## src/rtl/regfile_write_scheduler.sv

```systemverilog
// Owns the register-file write port: sequenced post-reset clear, then WB-priority
// arbitration against a debug/loader requester with starvation-driven pipeline stall.
module regfile_write_scheduler #(
  parameter int XLEN     = 32,
  parameter int NREG     = 32,
  parameter int MAX_WAIT = 8
) (
  input  logic                    clk,
  input  logic                    rst,
  input  logic                    wb_we,
  input  logic [$clog2(NREG)-1:0] wb_rd,
  input  logic [XLEN-1:0]         wb_data,
  input  logic                    dbg_valid,
  input  logic [$clog2(NREG)-1:0] dbg_rd,
  input  logic [XLEN-1:0]         dbg_data,
  output logic                    dbg_ready,
  input  logic                    clr_req,
  output logic                    rf_we,
  output logic [$clog2(NREG)-1:0] rf_rd,
  output logic [XLEN-1:0]         rf_wdata,
  output logic                    init_busy,
  output logic                    dbg_stall,
  output logic                    wb_conflict
);

  localparam int IW = $clog2(NREG);
  localparam int WW = $clog2(MAX_WAIT + 1);

  typedef enum logic {CLEAR, RUN} state_t;

  state_t        state;
  logic [IW-1:0] clr_idx;
  logic [WW-1:0] wait_cnt;
  logic [WW-1:0] wait_nxt;
  logic          wb_eff;
  logic          in_clear;
  logic          in_run;

  // Gating with rst keeps every output at 0 for as long as reset is held.
  assign in_clear = rst && (state == CLEAR);
  assign in_run   = rst && (state == RUN);
  assign wb_eff   = wb_we && (wb_rd != '0);
  assign wait_nxt = (wait_cnt == WW'(MAX_WAIT)) ? wait_cnt : wait_cnt + WW'(1);

  // NOTE: every output gets a default first so no path through the block infers a latch.
  always_comb begin
    rf_we     = 1'b0;
    rf_rd     = '0;
    rf_wdata  = '0;
    dbg_ready = 1'b0;
    init_busy = 1'b0;
    if (in_clear) begin
      init_busy = 1'b1;
      rf_we     = 1'b1;
      rf_rd     = clr_idx;
    end else if (in_run) begin
      if (wb_eff) begin
        rf_we    = 1'b1;
        rf_rd    = wb_rd;
        rf_wdata = wb_data;
      end else begin
        dbg_ready = 1'b1;
        if (dbg_valid && (dbg_rd != '0)) begin
          rf_we    = 1'b1;
          rf_rd    = dbg_rd;
          rf_wdata = dbg_data;
        end
      end
    end
  end

  // NOTE: state is updated with non-blocking assignments so all registers see pre-edge values.
  always_ff @(posedge clk or negedge rst) begin
    if (!rst) begin
      state       <= CLEAR;
      clr_idx     <= IW'(1);
      wait_cnt    <= '0;
      dbg_stall   <= 1'b0;
      wb_conflict <= 1'b0;
    end else begin
      case (state)
        CLEAR: begin
          wb_conflict <= wb_we;
          wait_cnt    <= '0;
          dbg_stall   <= 1'b0;
          clr_idx     <= clr_idx + IW'(1);
          if (clr_idx == IW'(NREG - 1)) state <= RUN;
        end
        RUN: begin
          wb_conflict <= 1'b0;
          if (clr_req) begin
            state     <= CLEAR;
            clr_idx   <= IW'(1);
            wait_cnt  <= '0;
            dbg_stall <= 1'b0;
          end else if (dbg_valid && !dbg_ready) begin
            wait_cnt <= wait_nxt;
            if (wait_nxt == WW'(MAX_WAIT)) dbg_stall <= 1'b1;
          end else begin
            // Handshake or withdrawal both end the wait.
            wait_cnt  <= '0;
            dbg_stall <= 1'b0;
          end
        end
        default: state <= CLEAR;
      endcase
    end
  end

endmodule

```

## config.mk

```make
export PLATFORM = asap7
export DESIGN_NAME = regfile_write_scheduler
export DESIGN_NICKNAME = d
export VERILOG_FILES = /design/src/rtl/regfile_write_scheduler.sv
export SDC_FILE = /design/constraint.sdc
export NUM_CORES = 1
export LEC_CHECK = 0
export ABC_AREA = 1
export ABC_CLOCK_PERIOD_IN_PS = 522
export BUFFER_PORTS_ARGS = -buffer_cell BUFx3_ASAP7_75t_R
export CAP_MARGIN = 20
export CORE_MARGIN = 1
export CORE_UTILIZATION = 41
export CORNER = WC
export DETAILED_ROUTE_END_ITERATION = 6
export PLACE_DENSITY = 0.69
export SLEW_MARGIN = 20
export SYNTH_ARGS = -nofsm -noshare
export SYNTH_HDL_FRONTEND = slang
export SYNTH_SLANG_ARGS = --single-unit
```

## constraint.sdc

```tcl
# times in ps, capacitances in fF
create_clock -name clk -period 522 [get_ports clk]
set_input_delay 52.2 -clock clk [delete_from_list [all_inputs] [get_ports clk]]
set_output_delay 52.2 -clock clk [all_outputs]
set_load 2 [all_outputs]
```

==> impl.org, run 1 <==
** Placement
- HPWL after detailed placement :: 571 um
- Buffers on Ports :: 120
- The congestion estimate from routability-driven global placement came to 0.495.
- In this run, placement finished with an instance count of 397.

** Logic synthesis
- Synthesis produced 218 cells.
- In this run the mean area of a mapped cell was 0.136 sq um.
- Synth area leaders :: NAND3x1_ASAP7_75t_R, DFFASRHQNx1_ASAP7_75t_R, NAND2x2_ASAP7_75t_R
- The share of synthesized area in the top cell type comes to 0.174.
- Post-Syn Area :: 29.6 sq um
- After synthesis, the netlist uses 29 different library cells.
- Number of storage elements in the synthesis netlist :: 12
- Register area share after synthesis :: 0.154
- Dominant cell by count in the synthesized netlist :: AOI21x1_ASAP7_75t_R
- Sorting the synthesized cells by how often they occur yields AOI21x1_ASAP7_75t_R, NAND3x1_ASAP7_75t_R, NAND2x2_ASAP7_75t_R, NAND2x1_ASAP7_75t_R.
- For this run, the number of Yosys warnings is 1.
- Among all flip-flop cells after synthesis, the most frequent one is DFFASRHQNx1_ASAP7_75t_R.
- Counting flops with an async set or reset pin after synthesis yields a share of 1.00.
- Post-synthesis cell type with the largest combined area :: NAND3x1_ASAP7_75t_R

** Worst setup path
- The most critical setup path has its startpoint at state.
- The critical path is of the reg2out type.
- Worst-case register-to-register setup slack :: 142 ps
- Destination of the critical timing path :: rf_wdata[15]
- In this run the critical register-to-register path is captured at dbg_stall.
- Startpoint type of the worst setup path :: register
- The startpoint identified for the worst register-to-register timing path is state.
- R2r worst-path depth :: 4
- Critical Path Sink Type :: output port
- STA puts the critical path data arrival time at 412 ps.
- Worst path required time :: 470 ps
- In this run the worst path has a maximum fanout of 32.

** Clocking
- Once the clock tree was built, the resizer swapped 0 gates to a different size.
- Clock tree synthesis selected as its root buffer the cell BUFx2_ASAP7_75t_R.
- Once the clock tree was built, the setup fixing pass inserted 0 buffers.
- After clock tree synthesis, the clock-pin slew on the worst setup and hold paths is 31 ps.
- TritonCTS built the clock tree.
- The longest clock path from root to sink contains 2 buffers.
- Clock tree synthesis found a total of 12 sinks.
- In this run the number of H-tree levels came out at 1.
- TritonCTS created 3 clock buffers.
- Clock latency on the worst-skew pair :: 59 ps

** Drt
- Number of routed nets with antenna violations :: 0
- After detailed routing, the number of remaining DRC violations is 0.
- After detailed routing, the average wire length per cell comes to 1.70 um.
- The pre-antenna-repair detailed-routing pass consisted of 2 iterations.
- Total Routed Length :: 682 um
- Count of routing violations after the opening detailed-route iteration :: 48
- Via density per instance :: 5.92
- The detailed router placed 2375 vias in this run.

** Floorplanning
- Total Die Area :: 110 sq um
- For this configuration, the core starts out at a cell density of 0.419.
- Core area :: 70.5 sq um
- Number of rows in the core area :: 31
- The floorplan step set the die height to 10.5 um.
- Die outline width :: 10.5 um
- In this run the count of I/O pins placed on the die edge is 121.

** Layout
- Excluding fillers, the count of instances in the completed layout stands at 401.
- ANT cells :: 0
- Layout Area Growth over Synthesis :: 35.7%
- In the final layout, the share of cells above drive strength 1 is 0.552.
- The filler cells instantiated in the layout total 404.
- Measured on the finished design, the core utilization comes to 0.569.
- Nets@finish :: 420

** STA
- Worst Hold Margin :: 10.8 ps
- Setup total negative slack on the finished layout was measured at 0 ps.
- Setup-failing EPs final :: 0
- Setup repair after global routing left no endpoint under its margin.
- Post-layout min period :: 464 ps
- In this run the tightest slew margin relative to its limit is 0.464.
- Of the available clock period, the critical path in the final layout requires 0.890.
- Slew at the pin closest to its max-slew limit :: 171 ps
- Number of max-slew violations in the final report :: 0
- Maximum clock frequency :: 2.15 GHz
- Worst Clk Skew :: 3.48 ps
- The hold violation count in the final report is 0.

** Pwr
- Combinational fraction of design power :: 0.701
- For this design the ratio of total power to cell area is 3580 nW/um^2.
- For this design the static power due to leakage is 0.478 uW.
- In this run the power spent charging and discharging nets is 66.4 uW.
- Of the total power, the share spent switching nets is 0.462.
- Power after layout :: 144 uW
- Max VDD drop :: 1190 uV
- Total internal power :: 76.8 uW
- Clock power frac :: 0.076
- Part of the total power dissipated in sequential elements :: 0.222

** GRT
- Number of global-route vias before repair :: 2341
- The first global-routing pass estimated 1090 um of wire.
- All-Layer GR Usage :: 0.0764
- For this run the aggregate overflow at the end of global routing stands at 0.
- Entering global routing, the biggest net connects 35 pins.

** Job
- Count of maximum capacitance violations :: 0

** Worst hold path
- Hold/Removal Path Class :: in2async

** Status
- Outcome :: finished clean
## layout make-up
type                       count  area [sq um]  share of cell area
clock buffer                   3         0.219             0.00545
inverter                      17         0.977              0.0244
multi-input combinational    169          21.0               0.523
sequential                    12          4.55               0.113
tap                           62          1.81              0.0451
tie                           12         0.525              0.0131
timing repair buffer         126          11.1               0.276
## what timing repair did
item,CTS,global route
setup endpoints to repair,0,0
endpoints found under the hold margin,12,0
hold buffers,1,0
## placed cells by master, fill, tap and decap left out
cell type | synthesis | routed
OAI21x1_ASAP7_75t_R | 11 | 11
AND2x4_ASAP7_75t_R | 1 | 1
NOR2x2_ASAP7_75t_R | 6 | 6
DFFASRHQNx1_ASAP7_75t_R | 12 | 12
INVx11_ASAP7_75t_R | 1 | 1
BUFx2_ASAP7_75t_R | 1 | 6
XNOR2x2_ASAP7_75t_R | 1 | 1
AO21x1_ASAP7_75t_R | 4 | 4
BUFx5_ASAP7_75t_R | 2 | 3
AND2x2_ASAP7_75t_R | 8 | 8
AND3x1_ASAP7_75t_R | 4 | 4
OR3x1_ASAP7_75t_R | 3 | 3
INVx2_ASAP7_75t_R | 2 | 2
OA21x2_ASAP7_75t_R | 4 | 4
NAND2x1_ASAP7_75t_R | 20 | 20
NAND3x1_ASAP7_75t_R | 32 | 32
OR2x2_ASAP7_75t_R | 1 | 1
TIEHIx1_ASAP7_75t_R | 1 | 12
NOR2x1_ASAP7_75t_R | 6 | 6
AOI21x1_ASAP7_75t_R | 35 | 35
NOR3x1_ASAP7_75t_R | 1 | 1
INVx3_ASAP7_75t_R | 2 | 2
NAND2x2_ASAP7_75t_R | 30 | 30
INVx1_ASAP7_75t_R | 12 | 12
BUFx3_ASAP7_75t_R | 3 | 120
XOR2x2_ASAP7_75t_R | 2 | 2
## power groups by stage
stage / registers (uW) / clock network [uW] / logic, uW
after floorplan: 30.0 / 0 / 75.9
after global placement: 32.3 / 0 / 101
after detailed placement: 32.4 / 0 / 101
after CTS: 32.0 / 11.3 / 102
after global routing: 32.4 / 11.7 / 106
final: 31.9 / 11.0 / 101
## critical path, cell delays in order, from the launching register on
cell                     delay, ps
DFFASRHQNx1_ASAP7_75t_R        140
NOR2x2_ASAP7_75t_R              41
INVx2_ASAP7_75t_R               15
BUFx5_ASAP7_75t_R               77
AOI21x1_ASAP7_75t_R             32
BUFx3_ASAP7_75t_R               38
## how the worst min path moves through the flow
stage	startpoint	endpoint	slack [ps]
after floorplan	rst	clr_idx[0]	9
after global placement	rst	wait_cnt[3]	58
after detailed placement	rst	wait_cnt[3]	58
after CTS	rst	clr_idx[4]	9
after global routing	rst	clr_idx[4]	9
final	rst	wait_cnt[3]	11
## kinds of logic (layout without fill, tap and decap cells)
| kind of cell | after synthesis | in the layout | synth area share |
|---|---|---|---|
| and+or+nand+nor | 112 | 112 | 0.486 |
| AOI/OAI and AO/OA | 54 | 54 | 0.207 |
| buffers and inverters | 36 | 146 | 0.135 |
| DFF | 12 | 12 | 0.154 |
| xor gates and xnor gates | 3 | 3 | 0.0163 |
| other | 1 | 12 | 0.00148 |
## through the flow
stage               setup WS [ps]  instance area [sq um]
floorplan                     189                   30.0
global placement             91.1                   39.8
detailed placement           87.5                   39.8
CTS                          56.2                   40.1
global route                 36.6                   40.1
finish                       57.6                   40.1
## layer usage
layer / GRT usage / wire length, um / up-vias
M1: - / - / 941
M2: 0.171 / 238 / 1198
M3: 0.133 / 283 / 156
M4: 0.0224 / 79 / 80
M5: 0.0524 / 80 / 0
M6: 0 / 0 / 0
M7: 0 / 0 / -
## sequential cells by signal (all words and copies together), names as in the netlist
register and count:
wb_conflict 1, state 1, wait_cnt 4, clr_idx 5, dbg_stall 1
Note: power is estimated with default switching activity, not from simulation.
==> run 2, diff against run 1 <==
--- a/config.mk
+++ b/config.mk
@@ -20 +20,2 @@
 export SYNTH_SLANG_ARGS = --single-unit
+export TNS_END_PERCENT = 100
--- a/constraint.sdc
+++ b/constraint.sdc
@@ -4,2 +4,2 @@
 set_output_delay 52.2 -clock clk [all_outputs]
-set_load 2 [all_outputs]
+set_load 1 [all_outputs]
==> impl.org, run 2 (synthesis results as in run 1) <==
** Worst setup path
- The number of cells on the worst reg-to-reg path is 4.
- The critical path starts at wb_rd[1].
- The worst setup path is of the in2out kind.
- The worst register-to-register path begins at state.
- In this run the register-to-register setup slack is 171 ps.
- Worst flop-to-flop path endpoint :: wait_cnt[3]
- Crit Path Max Fanout :: 37
- Critical Path Sink Type :: output port
- Data on the critical path is required at its endpoint by 470 ps.
- The worst setup path is launched from a primary input.
- Data on the critical path arrives at its endpoint at 391 ps.

** Floorplanning
- The initial utilization of the core area, before any placement, comes to 0.419.
- In this run the vertical extent of the chip is 10.5 um.
- Core area :: 70.5 sq um
- In this run the core area contains 31 standard-cell rows.
- Total Die Area :: 110 sq um
- 121 I/O pins were placed.
- In this run the horizontal extent of the chip is 10.5 um.

** GRT
- Total grt overflow :: 0
- The first global-routing pass estimated 1110 um of wire.
- All-Layer GR Usage :: 0.0767
- Number of global-route vias before repair :: 2321
- Entering global routing, the biggest net connects 38 pins.

** Clocking
- H-tree depth reported by CTS :: 1
- At the later pin of the worst-skew pair, clock insertion delay measures 61 ps.
- In this run the post-CTS setup repair buffer count came out at 0.
- Total of hold buffers inserted after clock tree synthesis :: 1
- After clock tree synthesis, the repair step resized 0 gates.
- For this design, the sink count on the clock tree is 12.
- Counting along the longest clock path gives a buffer depth of 2.
- In this run, CTS created clock tree buffers numbering 3.
- CTS tree :: done
- Clk pin slew, worst setup/hold paths :: 35 ps
- Clock root cell :: BUFx2_ASAP7_75t_R

** Status
- Outcome :: finished clean

** STA
- Setup repair after global routing left no endpoint under its margin.
- Headroom to the max-slew limit came out at 0.475.
- Of the available clock period, the critical path in the final layout requires 0.849.
- At the pin with the least slew margin, the transition time is 168 ps.
- Maximum clock frequency :: 2.26 GHz
- Setup-failing EPs final :: 0
- Number of max-slew violations in the final report :: 0
- Final Hold Fails :: 0
- After routing, the total negative slack on setup checks comes to 0 ps.
- Final worst setup slack :: 78.7 ps
- Post-layout min period :: 443 ps
- Worst Clk Skew :: 4.86 ps

** Layout
- Nets@finish :: 421
- The register with the most flip-flops in the layout has 5 of them.
- Most common cell after layout, fill and taps aside :: BUFx3_ASAP7_75t_R
- Commonest cells after routing, fill and taps aside :: BUFx3_ASAP7_75t_R, AOI21x1_ASAP7_75t_R, NAND3x1_ASAP7_75t_R, NAND2x2_ASAP7_75t_R, NAND2x1_ASAP7_75t_R
- Layout filler cell count :: 402
- In the final layout, the registers with the most flip-flops are clr_idx x5, wait_cnt x4.
- Largest register by flop count :: clr_idx
- ANT cells :: 0
- Layout Area Growth over Synthesis :: 36.7%
- Share of post-route cells with drive strength above 1 :: 0.554

** Placement
- Placement-stage worst setup slack :: 76.9 ps
- Detailed placement finished with a half-perimeter wire length of 572 um.
- Routability Congestion :: 0.507
- Buffers placed on the I/O ports in this run total 120.

** Drt
- Count of routing violations after the opening detailed-route iteration :: 47
- Dividing the detail-routed wire length by the instance count gives 1.67 um.
- Number of routed nets with antenna violations :: 0
- Routed vias :: 2376
- Remaining routing DRC violations :: 0
- Total Routed Length :: 673 um
- The first detailed-routing pass ran for 4 iterations.
- Via density per instance :: 5.90

** Pwr
- Of the total power, the clock network draws 0.113.
- For this design the static power due to leakage is 0.484 uW.
- Power Dens Cells :: 3610 nW/um^2
- Part of the total power dissipated in sequential elements :: 0.208
- Of the total power, the share spent switching nets is 0.434.
- The internal portion of the total power is 82.1 uW.
- Max VDD drop :: 1170 uV
- The share of total power dissipated in combinational logic is 0.679.
- In this run the power spent charging and discharging nets is 63.3 uW.

** Worst hold path
- Hold/Removal Path Class :: in2async

** Job
- Max-cap violations in this run came to 0.
-- run 2: cell count changes in the layout (fill, tap and decap cells not counted) --
cell	delta
BUFx5_ASAP7_75t_R	-1
BUFx2_ASAP7_75t_R	+1
BUFx6f_ASAP7_75t_R	+1
BUFx8_ASAP7_75t_R	+1
-- run 2: metal layers --
layer,wire [um],vias to the layer above,share of wire,global-route usage
M7,0,-,0,0
M6,0,0,0,0
M5,67,0,0.10,0.0398
M4,87,75,0.13,0.0290
M3,283,169,0.42,0.136
M2,233,1188,0.35,0.173
M1,-,944,-,-
-- run 2: how the worst max path moves through the flow --
stage              endpoint
2_1_floorplan  rf_wdata[10]
3_3_place_gp       rf_rd[0]
3_5_place_dp       rf_rd[0]
4_1_cts            rf_rd[0]
5_1_grt            rf_rd[4]
6_report        rf_wdata[8]
-- run 2: cell type report --
| cell class | count | area (sq um) | area share |
|---|---|---|---|
| inverters | 17 | 0.977 | 0.0242 |
| multi-input cells | 169 | 21.0 | 0.519 |
| flip-flops and latches | 12 | 4.55 | 0.113 |
| tie cells | 12 | 0.525 | 0.0130 |
| clock buffers | 4 | 0.394 | 0.00975 |
| well taps | 62 | 1.81 | 0.0448 |
| repair buffers | 127 | 11.2 | 0.277 |
-- run 2: critical path, cell delays in order --
cell and delay (ps):
BUFx3_ASAP7_75t_R 25, NOR2x1_ASAP7_75t_R 19, NAND2x1_ASAP7_75t_R 15, OAI21x1_ASAP7_75t_R 59
BUFx5_ASAP7_75t_R 111, NAND3x1_ASAP7_75t_R 33, AOI21x1_ASAP7_75t_R 23, BUFx3_ASAP7_75t_R 31
-- run 2: power groups by stage --
stage / registers, uW / logic, uW / clock network (uW)
6_report: 30.4 / 99.0 / 16.5
5_1_grt: 30.7 / 104 / 17.7
4_1_cts: 30.4 / 99.8 / 16.9
3_5_place_dp: 30.9 / 99.4 / 0
3_3_place_gp: 30.6 / 99.1 / 0
2_1_floorplan: 30.0 / 71.9 / 0
-- run 2: through the flow --
stage / total power (uW) / cell area (sq um) / hold WS [ps] / utilization / cells
CTS: 147 / 40.4 / 6.39 / 0.573 / 403
finish: 146 / 40.4 / 7.28 / 0.573 / 403
floorplan: 102 / 30.0 / 9.36 / - / 229
global route: 153 / 40.4 / 5.02 / 0.573 / 403
detailed placement: 130 / 39.9 / 57.8 / 0.566 / 398
global placement: 130 / 39.9 / 58.1 / 0.566 / 398
==> run 3, diff against run 2 <==
- ABC_CLOCK_PERIOD_IN_PS: 522 -> 410
- clock period: 522 -> 410 ps (I/O delays scaled with it)
==> impl.org, run 3 (synthesis results as in run 1) <==
** Status
- Outcome :: finished clean

** Clocking
- Clock root cell :: BUFx2_ASAP7_75t_R
- Number of clock buffers inserted by TritonCTS :: 3
- CTS built an H-tree with a depth of 1.
- # clock sinks :: 12
- Clock-pin slew was measured on the worst setup and hold paths at 32 ps.
- Total of hold buffers inserted after clock tree synthesis :: 0
- The clock passes through at most 2 buffers.
- The later pin in the worst-skew pair is clocked with a latency of 58 ps.
- TritonCTS built the clock tree.
- Once the clock tree was built, the resizer swapped 0 gates to a different size.

** Pwr
- In this run the static leakage power is 0.486 uW.
- Summed over all nets, the switching power comes to 80.9 uW.
- The share of total power dissipated in the clock network is 0.077.
- Part of the total power dissipated in sequential elements :: 0.213
- After layout, the design draws a total of 181 uW.
- VDD sags by at most 1420 uV.
- Sw Share :: 0.447
- Internal power comes to 99.7 uW.
- The share of total power dissipated in combinational logic is 0.711.
- Power Dens Cells :: 4470 nW/um^2

** STA
- Setup violations remaining at the end of the flow were counted as 0.
- Final Hold Fails :: 0
- Worst Clk Skew :: 3.76 ps
- Slew at the pin closest to its max-slew limit :: 164 ps
- Portion of the clock cycle consumed by the worst path in the final layout :: 0.981
- The worst pin sits at a relative slew slack of 0.487.
- Adding up every negative setup slack in the final design gives 0 ps.
- Maximum clock frequency :: 2.49 GHz
- Setup repair after global routing missed its margin :: false
- Post-layout min period :: 402 ps
- Number of max-slew violations in the final report :: 0

** Drt
- Across all layers, the routed design uses 2454 vias.
- In the routed design, unresolved DRC markers number 0.
- Number of routed nets with antenna violations :: 0
- Detailed Routing Iterations Pass 1 :: 2
- Wires add up to 705 um.
- Drt wl/cell :: 1.74 um
- Dividing the detail-routed via count by the number of cells gives 6.06.
- Count of routing violations after the opening detailed-route iteration :: 36

** Worst setup path
- Crit Path Max Fanout :: 32
- Worst-case register-to-register setup slack :: 58 ps
- For the worst setup path, the data arrival time is 361 ps.
- The worst register-to-register path begins at state.
- Critical Path Sink Type :: output port
- The worst register-to-register path ends at dbg_stall.
- Worst path required time :: 369 ps
- CP startpoint :: state
- Following the worst setup path forward leads to its endpoint at rf_wdata[1].
- By startpoint and endpoint, the worst setup path is classified as reg2out.
- The worst setup path is launched from a register.
- R2r worst-path depth :: 5

** Floorplanning
- Starting density of the core :: 0.419
- Number of rows in the core area :: 31
- Count of boundary I/O pins :: 121
- Y dimension of the die :: 10.5 um
- Die outline width :: 10.5 um
- Core area :: 70.5 sq um
- The floorplan step defined a die boundary enclosing 110 sq um.

** Layout
- Most common cell after layout, fill and taps aside :: BUFx3_ASAP7_75t_R
- Commonest cells after routing, fill and taps aside :: BUFx3_ASAP7_75t_R, AOI21x1_ASAP7_75t_R, NAND3x1_ASAP7_75t_R, NAND2x2_ASAP7_75t_R, NAND2x1_ASAP7_75t_R
- ANT cells :: 0
- Layout filler cell count :: 395
- For this run, the post-layout net count is 424.
- Number of flip-flops in the largest register :: 5
- From synthesis to final layout, the design area changed by 37.1%.
- Biggest regs :: clr_idx x5, wait_cnt x4
- Final core utilization :: 0.575
- Area taken by multi-input logic gates :: 21.0 sq um
- Counting flops per register, the top entry is clr_idx.
- Finished Cell Area :: 40.5 sq um
- Registers take 4.55 sq um.
- Share of post-route cells with drive strength above 1 :: 0.557
- For this run, the number of standard cells in the final layout without fillers is 405.

** GRT
- Wire length of the first global-routing pass :: 1150 um
- In the global route stage, overall resource usage came out at 0.0792.
- Maximum number of pins on one net before global-route repair :: 33
- Number of global-route vias before repair :: 2398
- Global routing finished with a remaining overflow of 0.

** Job
- Across the run, the number of max-cap violations was 0.

** Worst hold path
- Hold/Removal Path Class :: in2async

** Placement
- Once placement finished, the instance area stood at 40.2 sq um.
- Buffers on Ports :: 120
- Cell Count Post-Placement :: 400
- Routability Congestion :: 0.516
- The HPWL after detailed placement is 587 um.
[run 3: changes by cell type in the layout (fill, tap and decap cells not counted), sizes merged]
cell  change
BUF       +2
[run 3: worst min path at each step]
stage | startpoint | to | slack, ps
6_report | rst | dbg_stall | 7
5_1_grt | wb_we | wb_conflict | 6
4_1_cts | wb_we | wb_conflict | 9
3_5_place_dp | wb_we | wb_conflict | 79
3_3_place_gp | wb_we | wb_conflict | 78
2_1_floorplan | rst | clr_idx[0] | -2
[run 3: layout make-up]
type	count	area share
tie	12	0.0129
sequential	12	0.112
timing repair buffer	130	0.283
tap	62	0.0446
multi-input combinational	169	0.517
clock buffer	3	0.00540
inverter	17	0.0241
[run 3: metal layers]
layer  vias up  track usage  routed length [um]
M7           -            0                   0
M6           0            0                   0
M5           0       0.0424                  72
M4          76       0.0198                  77
M3         174        0.142                 303
M2        1255        0.185                 252
M1         949            -                   -
[run 3: per-stage QoR]
stage                     hold WS [ps]  setup slack, ps
final                             7.17             7.74
after global routing              6.09            0.477
after floorplan                  -1.84             95.9
after detailed placement          78.5             41.3
after CTS                         9.27             8.18
after global placement            78.2             42.0
[run 3: timing repair]
item / 4_1_cts / 5_1_grt
hold endpoints to repair: 0 / 0
pin swaps: 1 / 0
setup buffers: 1 / 1
setup endpoints to repair: 15 / 5
[run 3: critical path, cell delays in order, from the launching register on]
cell                     delay [ps]
DFFASRHQNx1_ASAP7_75t_R          97
BUFx3_ASAP7_75t_R                39
NOR2x2_ASAP7_75t_R               17
INVx2_ASAP7_75t_R                12
BUFx6f_ASAP7_75t_R               46
AOI21x1_ASAP7_75t_R              34
BUFx3_ASAP7_75t_R                35
[run 3: power groups by stage]
stage	clock network, uW	registers [uW]	logic, uW
floorplan	0	38.2	91.5
global placement	0	39.2	126
detailed placement	0	39.4	127
CTS	14.1	39.0	128
global route	15.1	39.0	135
finish	13.9	38.5	129
